## src/rtl/ezp_serialize_if.sv

```systemverilog
// EZPack serializer bus: descriptor handshake on the source side and the
// ready/valid byte stream on the link side, grouped as one interface.
// master: packet source / byte sink side; slave: the serializer itself.
interface ezp_serialize_if #(
    parameter int MAX_PD_LEN = 2
);
    logic [7:0]              i_type;
    logic [7:0]              i_len;
    logic [8*MAX_PD_LEN-1:0] i_pd;
    logic                    i_valid;
    logic                    i_ready;
    logic [7:0]              o_data;
    logic                    o_valid;
    logic                    o_ready;
    logic                    o_busy;

    modport master (
        output i_type, i_len, i_pd, i_valid, o_ready,
        input  i_ready, o_data, o_valid, o_busy
    );

    modport slave (
        input  i_type, i_len, i_pd, i_valid, o_ready,
        output i_ready, o_data, o_valid, o_busy
    );
endinterface

```

## src/rtl/ezp_serialize.sv

```systemverilog
// ezp_serialize: EZPack transmit packetizer.
// Frame: START, TYPE, LEN, PD[0..MAX_PD_LEN-1] (MSB byte first), CHK, END.
// CHK is the XOR of TYPE, the transmitted LEN and every payload byte.
// Optional feature macro: EZP_SERIALIZE_AUTO_LEN_EN -- when defined the LEN
// byte is forced to MAX_PD_LEN and i_len is ignored.
//
// state   | meaning
// --------+-------------------------------------------------
// S_IDLE  | ready for a descriptor, stream idle
// S_START | presenting START_BYTE
// S_TYPE  | presenting captured type
// S_LEN   | presenting captured length
// S_PD    | presenting payload byte at r_idx
// S_CHK   | presenting running checksum
// S_END   | presenting END_BYTE, then back to idle
module ezp_serialize #(
    parameter logic [7:0] START_BYTE = 8'hAA,
    parameter logic [7:0] END_BYTE   = 8'h55,
    parameter int         MAX_PD_LEN = 2
) (
    input  logic          clk,
    input  logic          rst,
    ezp_serialize_if.slave bus
);

    localparam int            IW       = $clog2(MAX_PD_LEN) + 1;
    localparam logic [IW-1:0] LAST_IDX = IW'(MAX_PD_LEN - 1);

    typedef enum logic [2:0] {
        S_IDLE,
        S_START,
        S_TYPE,
        S_LEN,
        S_PD,
        S_CHK,
        S_END
    } state_t;

    state_t                  r_state;
    state_t                  w_next_state;
    logic [7:0]              r_type;
    logic [7:0]              r_len;
    logic [7:0]              r_chk;
    logic [8*MAX_PD_LEN-1:0] r_pd;
    logic [IW-1:0]           r_idx;

    logic [7:0]              w_len_sel;
    logic [8*MAX_PD_LEN-1:0] w_pd_shift;
    logic [7:0]              w_pd_byte;
    logic [7:0]              w_data;
    logic                    w_valid;
    logic                    w_ready;
    logic                    w_fire;

`ifdef EZP_SERIALIZE_AUTO_LEN_EN
    assign w_len_sel = 8'(MAX_PD_LEN);
`else
    assign w_len_sel = bus.i_len;
`endif

    // Shifting the current byte to the top avoids a variable part-select.
    assign w_pd_shift = r_pd << {r_idx, 3'b000};
    assign w_pd_byte  = w_pd_shift[8*MAX_PD_LEN-1 -: 8];
    assign w_fire     = w_valid && bus.o_ready;

    // Next state and state-decoded outputs; o_data/o_valid never see inputs.
    always_comb begin
        w_next_state = r_state;
        w_ready      = 1'b0;
        w_valid      = 1'b0;
        w_data       = 8'h00;
        case (r_state)
            S_IDLE: begin
                w_ready = 1'b1;
                if (bus.i_valid) w_next_state = S_START;
            end
            S_START: begin
                w_valid = 1'b1;
                w_data  = START_BYTE;
                if (bus.o_ready) w_next_state = S_TYPE;
            end
            S_TYPE: begin
                w_valid = 1'b1;
                w_data  = r_type;
                if (bus.o_ready) w_next_state = S_LEN;
            end
            S_LEN: begin
                w_valid = 1'b1;
                w_data  = r_len;
                if (bus.o_ready) w_next_state = S_PD;
            end
            S_PD: begin
                w_valid = 1'b1;
                w_data  = w_pd_byte;
                if (bus.o_ready && (r_idx == LAST_IDX)) w_next_state = S_CHK;
            end
            S_CHK: begin
                w_valid = 1'b1;
                w_data  = r_chk;
                if (bus.o_ready) w_next_state = S_END;
            end
            S_END: begin
                w_valid = 1'b1;
                w_data  = END_BYTE;
                if (bus.o_ready) w_next_state = S_IDLE;
            end
            default: w_next_state = S_IDLE;
        endcase
    end

    // State register, descriptor capture and checksum/index accumulation.
    always_ff @(posedge clk) begin
        if (rst) begin
            r_state <= S_IDLE;
            r_type  <= 8'h00;
            r_len   <= 8'h00;
            r_pd    <= '0;
            r_chk   <= 8'h00;
            r_idx   <= '0;
        end else begin
            r_state <= w_next_state;
            if ((r_state == S_IDLE) && bus.i_valid) begin
                r_type <= bus.i_type;
                r_len  <= w_len_sel;
                r_pd   <= bus.i_pd;
                r_chk  <= bus.i_type ^ w_len_sel;
                r_idx  <= '0;
            end
            if ((r_state == S_PD) && w_fire) begin
                r_chk <= r_chk ^ w_pd_byte;
                r_idx <= r_idx + IW'(1);
            end
        end
    end

    assign bus.i_ready = w_ready;
    assign bus.o_valid = w_valid;
    assign bus.o_data  = w_data;
    assign bus.o_busy  = (r_state != S_IDLE);

endmodule

```

## src/flat_wrapper.sv

```systemverilog
// flat-port wrapper written by rule: the top's interface ports become plain ports
module ezp_serialize_flat 
#(
    parameter logic [7:0] START_BYTE = 8'hAA,
    parameter logic [7:0] END_BYTE   = 8'h55,
    parameter int         MAX_PD_LEN = 2
)
  (clk, rst, bus_i_type, bus_i_len, bus_i_pd, bus_i_valid, bus_o_ready, bus_i_ready, bus_o_data, bus_o_valid, bus_o_busy);
  ezp_serialize_if #(.MAX_PD_LEN(MAX_PD_LEN)) bus_i ();
  input  logic clk;
  input  logic rst;
  input wire logic [$bits(bus_i.i_type)-1:0] bus_i_type;
  input wire logic [$bits(bus_i.i_len)-1:0] bus_i_len;
  input wire logic [$bits(bus_i.i_pd)-1:0] bus_i_pd;
  input wire logic [$bits(bus_i.i_valid)-1:0] bus_i_valid;
  input wire logic [$bits(bus_i.o_ready)-1:0] bus_o_ready;
  output wire logic [$bits(bus_i.i_ready)-1:0] bus_i_ready;
  output wire logic [$bits(bus_i.o_data)-1:0] bus_o_data;
  output wire logic [$bits(bus_i.o_valid)-1:0] bus_o_valid;
  output wire logic [$bits(bus_i.o_busy)-1:0] bus_o_busy;
  assign bus_i.i_type = bus_i_type;
  assign bus_i.i_len = bus_i_len;
  assign bus_i.i_pd = bus_i_pd;
  assign bus_i.i_valid = bus_i_valid;
  assign bus_i.o_ready = bus_o_ready;
  assign bus_i_ready = bus_i.i_ready;
  assign bus_o_data = bus_i.o_data;
  assign bus_o_valid = bus_i.o_valid;
  assign bus_o_busy = bus_i.o_busy;
  ezp_serialize #(.START_BYTE(START_BYTE), .END_BYTE(END_BYTE), .MAX_PD_LEN(MAX_PD_LEN)) u_core (.clk(clk), .rst(rst), .bus(bus_i));
endmodule
```

## config.mk

```make
export PLATFORM = asap7
export DESIGN_NAME = ezp_serialize_flat
export DESIGN_NICKNAME = d
export VERILOG_FILES = /design/src/rtl/ezp_serialize_if.sv /design/src/rtl/ezp_serialize.sv /design/src/flat_wrapper.sv
export SDC_FILE = /design/constraint.sdc
export NUM_CORES = 1
export LEC_CHECK = 0
export BUFFER_PORTS_ARGS = -buffer_cell BUFx2_ASAP7_75t_R
export CAP_MARGIN = 20
export CORE_UTILIZATION = 45
export CORNER = BC
export DETAILED_ROUTE_END_ITERATION = 6
export GPL_ROUTABILITY_DRIVEN = 0
export PLACE_DENSITY = 0.81
export REMOVE_ABC_BUFFERS = 1
export SYNTH_ARGS = -nofsm -noshare
export SYNTH_HDL_FRONTEND = slang
export SYNTH_SLANG_ARGS = --single-unit
```

## constraint.sdc

```tcl
# times in ps, capacitances in fF
create_clock -name clk -period 160 [get_ports clk]
set_input_delay 16 -clock clk [delete_from_list [all_inputs] [get_ports clk]]
set_output_delay 16 -clock clk [all_outputs]
set_load 1 [all_outputs]
```

## asap7_excerpts/config.mk

```make
# Some lines of asap7/config.mk
# The design's config.mk overrides what is set with ?=.
export DONT_USE_CELLS          = *x1p*_ASAP7* *xp*_ASAP7*
export DONT_USE_CELLS          += SDF* ICG*
export IO_PLACER_H             ?= M4
export IO_PLACER_V             ?= M5
export PLACE_DENSITY ?= 0.60
export MIN_ROUTING_LAYER       ?= M2
export MIN_CLK_ROUTING_LAYER   ?= M4
export MAX_ROUTING_LAYER       ?= M7
```

## asap7_excerpts/tech.lef

```lef
# Some lines of asap7/lef/asap7_tech_1x_201209.lef
LAYER M1
  TYPE ROUTING ;
  DIRECTION VERTICAL ;
  PITCH 0.036 ;
  WIDTH 0.018 ;
END M1
LAYER M2
  TYPE ROUTING ;
  DIRECTION HORIZONTAL ;
  WIDTH 0.018 ;
  PITCH 0.045 0.036 ;
END M2
LAYER M3
  TYPE ROUTING ;
  DIRECTION VERTICAL ;
  PITCH 0.036 ;
  WIDTH 0.018 ;
END M3
LAYER M4
  TYPE ROUTING ;
  DIRECTION HORIZONTAL ;
  PITCH 0.048 ;
  WIDTH 0.024 ;
END M4
LAYER M5
  TYPE ROUTING ;
  DIRECTION VERTICAL ;
  PITCH 0.048 ;
  WIDTH 0.024 ;
END M5
LAYER M6
  TYPE ROUTING ;
  DIRECTION HORIZONTAL ;
  PITCH 0.064 ;
  WIDTH 0.032 ;
END M6
LAYER M7
  TYPE ROUTING ;
  DIRECTION VERTICAL ;
  PITCH 0.064 ;
  WIDTH 0.032 ;
  TYPE ROUTING ;
  DIRECTION VERTICAL ;
END M7
# Some lines of asap7/lef/asap7sc7p5t_28_R_1x_220121a.lef
SITE asap7sc7p5t
  CLASS CORE ;
  SIZE 0.054 BY 0.270 ;
END asap7sc7p5t
```

## asap7_excerpts/setRC.tcl

```tcl
# Some lines of asap7/setRC.tcl
# Resistance in kohm and capacitance in fF, per um of wire. Final timing uses extracted values instead.
set_layer_rc -layer M2 -resistance 4.62311E-02 -capacitance 1.84542E-01
set_layer_rc -layer M3 -resistance 3.63251E-02 -capacitance 1.53955E-01
set_layer_rc -layer M4 -resistance 2.03083E-02 -capacitance 1.89434E-01
set_layer_rc -layer M5 -resistance 1.93005E-02 -capacitance 1.71593E-01
set_layer_rc -layer M6 -resistance 1.18619E-02 -capacitance 1.76146E-01
set_layer_rc -layer M7 -resistance 1.25311E-02 -capacitance 1.47030E-01
set_wire_rc -signal -resistance 3.23151E-02 -capacitance 1.73323E-01
set_wire_rc -clock -resistance 5.13971E-02 -capacitance 1.44549E-01
```

## asap7_excerpts/cells.lib

```liberty
/* Excerpt of the cell library that the flow read, with its values unchanged. Cells: for some kinds
   of gate, the type with the most instances after synthesis. Some cells of the worst setup path
   after layout are included. Some of that path's arcs have their delay table, with only the index
   points near the path's slews and loads. Of an arc's conditions, only those that set its delay on
   the path are kept. Further tables are examples, with their first few index points only. Units and
   nominal conditions, the same in each file, are given once. Other cells, attributes and tables are
   omitted. */
/* asap7/lib/NLDM/asap7sc7p5t_AO_RVT_FF_nldm_211120.lib.gz */
library (asap7sc7p5t_AO_RVT_FF_nldm_211120) {
  delay_model : table_lookup;
  capacitive_load_unit (1,ff);
  leakage_power_unit : "1pW";
  time_unit : "1ps";
  voltage_unit : "1V";
  nom_temperature : 0;
  nom_voltage : 0.77;
  operating_conditions (PVT_0P77V_0C) {
    process : 1;
    temperature : 0;
    voltage : 0.77;
  }
  lu_table_template (delay_template_7x7_x1) {
    variable_1 : input_net_transition;
    variable_2 : total_output_net_capacitance;
  }
  cell (AO222x2_ASAP7_75t_R) {
    area : 0.17496;
    pin (Y) {
      direction : output;
      function : "(A1 * A2) + (B1 * B2) + (C1 * C2)";
      timing () {
        related_pin : "C1";
        timing_sense : positive_unate;
        timing_type : combinational;
        when : "(A1 * !A2 * B1 * !B2 * C2)";
        cell_fall (delay_template_7x7_x1) {
          index_1 ("5, 10, 20");
          index_2 ("1.44, 2.88");
          values ( \
            "28.2151, 31.3238", \
            "29.3268, 32.4228", \
            "31.8992, 35.0029" \
          );
        }
      }
    }
    pin (A1) {
      direction : input;
      capacitance : 0.612009;
    }
    pin (A2) {
      direction : input;
      capacitance : 0.577875;
    }
    pin (B1) {
      direction : input;
      capacitance : 0.608173;
    }
    pin (B2) {
      direction : input;
      capacitance : 0.561761;
    }
    pin (C1) {
      direction : input;
      capacitance : 0.652363;
    }
    pin (C2) {
      direction : input;
      capacitance : 0.609353;
    }
  }
}
/* asap7/lib/NLDM/asap7sc7p5t_INVBUF_RVT_FF_nldm_220122.lib.gz */
library (asap7sc7p5t_INVBUF_RVT_FF_nldm_211120) {
  lu_table_template (delay_template_7x7_x1) {
    variable_1 : input_net_transition;
    variable_2 : total_output_net_capacitance;
  }
  cell (BUFx3_ASAP7_75t_R) {
    area : 0.08748;
    pin (Y) {
      direction : output;
      function : "A";
      timing () {
        related_pin : "A";
        timing_sense : positive_unate;
        timing_type : combinational;
        cell_fall (delay_template_7x7_x1) {
          index_1 ("5, 10");
          index_2 ("1.44, 2.88");
          values ( \
            "12.1753, 13.7857", \
            "13.7892, 15.4008" \
          );
        }
      }
    }
    pin (A) {
      direction : input;
      capacitance : 0.693513;
    }
  }
}
/* asap7/lib/NLDM/asap7sc7p5t_OA_RVT_FF_nldm_211120.lib.gz */
library (asap7sc7p5t_OA_RVT_FF_nldm_211120) {
  lu_table_template (delay_template_7x7_x1) {
    variable_1 : input_net_transition;
    variable_2 : total_output_net_capacitance;
  }
  power_lut_template (power_template_7x7_x1) {
    variable_1 : input_transition_time;
    variable_2 : total_output_net_capacitance;
  }
  cell (OA211x2_ASAP7_75t_R) {
    area : 0.11664;
    leakage_power () {
      value : 109.87;
    }
    pin (Y) {
      direction : output;
      function : "(A1 * B * C) + (A2 * B * C)";
      internal_power () {
        related_pin : "C";
        when : "(!A1 * A2 * B)";
        rise_power (power_template_7x7_x1) {
          index_1 ("5, 10, 20");
          index_2 ("1.44, 2.88, 5.76");
          values ( \
            "0.241871, 0.248194, 0.257926", \
            "0.239628, 0.245737, 0.255553", \
            "0.236844, 0.242005, 0.245015" \
          );
        }
      }
    }
    pin (A1) {
      direction : input;
      capacitance : 0.541166;
    }
    pin (A2) {
      direction : input;
      capacitance : 0.570419;
    }
    pin (B) {
      direction : input;
      capacitance : 0.437017;
    }
    pin (C) {
      direction : input;
      capacitance : 0.447261;
    }
  }
  cell (OA21x2_ASAP7_75t_R) {
    area : 0.10206;
    pin (Y) {
      direction : output;
      function : "(A1 * B) + (A2 * B)";
      timing () {
        related_pin : "A1";
        timing_sense : positive_unate;
        timing_type : combinational;
        cell_fall (delay_template_7x7_x1) {
          index_1 ("5, 10, 20");
          index_2 ("1.44, 2.88");
          values ( \
            "16.9888, 19.4744", \
            "18.0556, 20.5361", \
            "20.2547, 22.7275" \
          );
        }
      }
    }
    pin (A1) {
      direction : input;
      capacitance : 0.618357;
    }
    pin (A2) {
      direction : input;
      capacitance : 0.64849;
    }
    pin (B) {
      direction : input;
      capacitance : 0.636321;
    }
  }
}
/* asap7/lib/NLDM/asap7sc7p5t_SIMPLE_RVT_FF_nldm_211120.lib.gz */
library (asap7sc7p5t_SIMPLE_RVT_FF_nldm_250407) {
  cell (NAND2x1_ASAP7_75t_R) {
    area : 0.08748;
    cell_leakage_power : 73.0228;
    leakage_power () {
      value : 73.0228;
    }
    pin (Y) {
      direction : output;
      function : "(!A) + (!B)";
    }
    pin (A) {
      direction : input;
      capacitance : 1.07898;
    }
    pin (B) {
      direction : input;
      capacitance : 1.08055;
    }
  }
}
/* asap7/lib/NLDM/asap7sc7p5t_SEQ_RVT_FF_nldm_220123.lib */
library (asap7sc7p5t_SEQ_RVT_FF_nldm_220123) {
  lu_table_template (delay_template_7x7) {
    variable_1 : input_net_transition;
    variable_2 : total_output_net_capacitance;
  }
  power_lut_template (passive_power_template_7x1) {
    variable_1 : input_transition_time;
  }
  cell (DFFHQNx1_ASAP7_75t_R) {
    area : 0.2916;
    leakage_power () {
      value : 150.698;
    }
    pin (QN) {
      direction : output;
      function : "IQN";
      timing () {
        related_pin : "CLK";
        timing_sense : non_unate;
        timing_type : rising_edge;
        cell_fall (delay_template_7x7) {
          index_1 ("20, 40");
          index_2 ("0.72, 1.44, 2.88");
          values ( \
            "36.461, 40.0331, 45.8049", \
            "40.3932, 43.9543, 49.7248" \
          );
        }
      }
    }
    pin (CLK) {
      direction : input;
      capacitance : 0.52201;
      internal_power () {
        when : "(!D * !QN)";
        fall_power (passive_power_template_7x1) {
          index_1 ("5, 10");
          values ( \
            "0.729938, 0.724046" \
          );
        }
      }
    }
    pin (D) {
      direction : input;
      capacitance : 0.62135;
    }
    ff (IQN,IQNN) {
      clocked_on : "CLK";
      next_state : "!D";
    }
  }
}
```

======== Cells and area after synthesis, for the excerpt's cell types ========
cells by type
  cell              count  area (um^2)
  DFFHQNx1          45     13.122
  OA211x2           41     4.782
  NAND2x1           36     3.149
  OA21x2            15     1.531
  BUFx3             6      0.525
  AO222x2           3      0.525
  other types (23)  142    13.312
  total             288    36.946

======== Slew, load and delay along the final worst setup path ========
With extracted wires. A load is pins plus wire; the timer also models wire resistance, so a delay can differ from the table's value at that load.
start of the path
  path type ............................... reg2out
  launch clock arrival .................... 42.4 ps
arc by arc
  cell      arc      transitions  wire delay to the input (ps)  input transition (ps)  load (fF)  arc delay (ps)
  DFFHQNx1  CLK->QN  rise->fall   0.0                           34.5                   2.19       45.8
  BUFx6f    A->Y     fall->fall   0.2                           21.7                   8.81       19.5
  BUFx6f    A->Y     fall->fall   0.2                           12.0                   2.85       13.9
  OA21x2    A1->Y    fall->fall   0.2                           5.9                    1.11       16.6
  AO21x1    B->Y     fall->fall   0.2                           7.2                    1.09       16.6
  AO222x2   C1->Y    fall->fall   0.1                           9.0                    0.89       27.9
  BUFx3     A->Y     fall->fall   0.1                           9.7                    1.23       13.4
end of the path
  arrival time ............................ 197.2 ps
  required time ........................... 144.0 ps
  setup slack ............................. -53.2 ps

==> flow_summary.ini <==
[logic_synthesis]
synth_area_leader_cell = DFFHQNx1_ASAP7_75t_R
synth.ff_latch_count = 45
synth.yosys.seq_area_share = 0.355
postSynth.asyncResetShare = 0
netlist_area_before_placement_um2 = 36.9
synthFlopType = DFFHQNx1_ASAP7_75t_R
synthesis.area_per_instance_um2 = 0.128
synth_top_area_frac = 0.355
synthCells = 288
yosys_warnings = 1
synth.top_cells.by_area = DFFHQNx1_ASAP7_75t_R 36%, OA211x2_ASAP7_75t_R 13%, NAND2x1_ASAP7_75t_R 8.5%
synth_cell_types = 29

[worst_setup_path]
worst_setup_path_start_kind = flop
critical-path-max-stage-delay_ps = 46
worst-setup-path-type = reg2out
timing.critical_path.fanout_max = 7
cp_data_arrival_time_ps = 197
worst_setup_path_end_kind = output pin
timing.critical_path.required_ps = 144
cp.buffers_inverters = 3
slowest_stage = DFFHQNx1_ASAP7_75t_R
critical-path-top-delay-family = compound AO/OA/AOI/OAI gates
path_cells = BUFx6f > BUFx6f > OA21x2 > AO21x1 > AO222x2 > BUFx3
timing.critical_path.mode_cell = BUFx6f_ASAP7_75t_R

[sta]
fin_crit_sh = 1.33
finalClockSkew_ps = 4.21
rsz0062_at_grt = true
fmaxAchievable_mhz = 4690
min_period_ps = 213
final_max_slew_viol_count = 0
worst_slack_ps = -53.2
hold_slack_ps = 2.15
tightestPinTransition_ps = 37.1
final_layout_setup_total_negative_slack_ps = -1883
slew_headroom = 0.884
setup-violations-final = 55
timing.final.hold_violations = 0

[clocking]
cts.root.buffer_cell = BUFx2_ASAP7_75t_R
clk_transition_reported_paths_ps = 35
ctsHtreeMaxLevel = 2
cts_tree = done
worstSkewPairLatency_ps = 42
clock_path_buffers = 2
cts-buffers-inserted = 5
cts_sinks = 45

[finish]
layout.cells.non_filler = 488
nNetsFinal = 457
fraction_of_layout_cells_with_a_size_suffix_above_1 = 0.604
fillCellCount = 365
antenna-diode-count = 0
area_growth_pct = 45.6

[status]
status = complete, but fails checks
violations_in_the_final_reports = negative setup slack

[global_route]
global_route_wire_length_before_repair_um = 1360
maximum_number_of_pins_on_one_net_before_global_route_repair = 30
via_count_of_the_first_global_routing_pass = 3120
grt-ovfl-total = 0
global_route.usage.total = 0.0841

[routing]
initialDrtViolationCount = 67
remaining_antenna_violation_count = 0
via_per_inst = 6.75
remaining_drc_errors = 0
overall_via_count_from_detail_route = 3293
dr_wl_cell_um = 1.88
drt_wl_total_um = 918
firstDrtPassIters = 4

[die]
die_w_um = 11.1
core_area_um2 = 80.4
starting_utilization_of_the_core_area = 0.460
core.rowCount = 33
dieArea_um2 = 122
die_y_um = 11.1
io_pins = 47

[pwr]
power_density_nw_per_um2 = 40900
power_leakage_nw = 39.5
max-vdd-ir-drop_uv = 12400
overall_power_consumption_mw = 2.20

[place]
place.port_buffers = 46
dp_cells = 409
hpwl_um = 540

[run]
timing.max_cap.violations = 0

[min_path]
min_path_type = in2reg
-- repair_timing --
item                                   in CTS  in global routing
pin swaps                                  19                 28
endpoints found under the hold margin      35                  0
setup endpoints to repair                  47                 56
resized for setup                          53                 50
hold buffers                               34                  0
cloned                                      1                  8
setup buffers                              13                 17
-- stage by stage --
stage,setup WS [ps],utilization,area [um2]
finish,-53.2,0.670,53.8
global route,-57.8,0.670,53.8
CTS,-48.3,0.622,50.0
detailed placement,-14.3,0.539,43.3
global placement,-11.9,0.539,43.3
floorplan,-115,-,34.7
-- where the power goes --
| group | total (mW) | internal, mW | switching (mW) |
|---|---|---|---|
| Clock | 0.370 | 0.217 | 0.153 |
| Combinational | 1.18 | 0.713 | 0.467 |
| Sequential | 0.652 | 0.583 | 0.0694 |
| Total | 2.20 | 1.51 | 0.689 |
-- per-layer routing --
metal / up-vias / track usage / wire length (um)
M7: - / 0 / 0
M3: 221 / 0.175 / 463
M5: 0 / 0.0266 / 30
M2: 1755 / 0.187 / 331
M1: 1286 / - / -
M4: 31 / 0.0187 / 92
M6: 0 / 0 / 0
-- final cells by class --
cell class	count	area (um2)	area share
tap	66	1.92	0.0358
inverter	25	1.22	0.0228
multi-input combinational	196	21.3	0.395
clock buffer	8	1.31	0.0244
timing repair buffer	148	14.9	0.278
sequential	45	13.2	0.244
-- path summary, 6_finish.rpt --
| kind | startpoint | to | slack [ps] | cells after the start |
|---|---|---|---|---|
| max | u_core.r_state[1] | bus_o_data[3] | -53 | 6 |
| min | bus_i_pd[5] | u_core.r_pd[5] | 2 | 3 |
| max reg2reg | u_core.r_state[2] | u_core.r_state[0] | -43 | 7 |
| min reg2reg | u_core.r_chk[7] | u_core.r_chk[7] | 50 | 2 |
-- worst min-delay path, cell delays in order --
cell	delay (ps)
BUFx2_ASAP7_75t_R	10
BUFx2_ASAP7_75t_R	12
OA211x2_ASAP7_75t_R	21
-- cell usage after synthesis, types with 2 or more instances --
library cell / instances
DFFHQNx1_ASAP7_75t_R: 45
OA211x2_ASAP7_75t_R: 41
NAND2x1_ASAP7_75t_R: 36
AO21x1_ASAP7_75t_R: 25
INVx1_ASAP7_75t_R: 23
OA21x2_ASAP7_75t_R: 15
OR3x1_ASAP7_75t_R: 15
BUFx2_ASAP7_75t_R: 11
AND2x2_ASAP7_75t_R: 10
NOR2x1_ASAP7_75t_R: 10
AO221x1_ASAP7_75t_R: 7
XOR2x2_ASAP7_75t_R: 7
BUFx3_ASAP7_75t_R: 6
BUFx6f_ASAP7_75t_R: 6
AND3x1_ASAP7_75t_R: 5
OAI21x1_ASAP7_75t_R: 5
AO222x2_ASAP7_75t_R: 3
AND4x1_ASAP7_75t_R: 2
AOI211x1_ASAP7_75t_R: 2
AOI21x1_ASAP7_75t_R: 2
INVx2_ASAP7_75t_R: 2
OR4x1_ASAP7_75t_R: 2
XNOR2x2_ASAP7_75t_R: 2
-- registers in the layout, summed over array words and instances (netlist names) --
| signal | cells |
|---|---|
| u_core.r_state | 3 |
| u_core.r_chk | 8 |
| u_core.r_pd | 16 |
| u_core.r_len | 8 |
| u_core.r_idx | 2 |
| u_core.r_type | 8 |
-- cell families (layout without fill, tap and decap cells) --
group / Yosys count / in the layout / share of synthesized area
simple gates: 85 / 86 / 0.208
xor+xnor: 9 / 9 / 0.0391
buf+inv: 48 / 181 / 0.0900
flops: 45 / 45 / 0.355
compound gates: 101 / 101 / 0.307
-- layout by cell type, fill, tap and decap left out, drive strengths merged --
cell type / instances
AND2: 10
AND3: 6
AND4: 3
AND5: 1
AO21: 25
AO221: 7
AO222: 3
AOI21: 2
AOI211: 2
BUF: 156
DFFHQN: 45
INV: 25
NAND2: 38
NAND3: 1
NOR2: 10
OA21: 15
OA211: 41
OA33: 1
OAI21: 5
OR3: 15
OR4: 2
XNOR2: 2
XOR2: 7
Note: power is estimated with default switching activity, not from simulation.
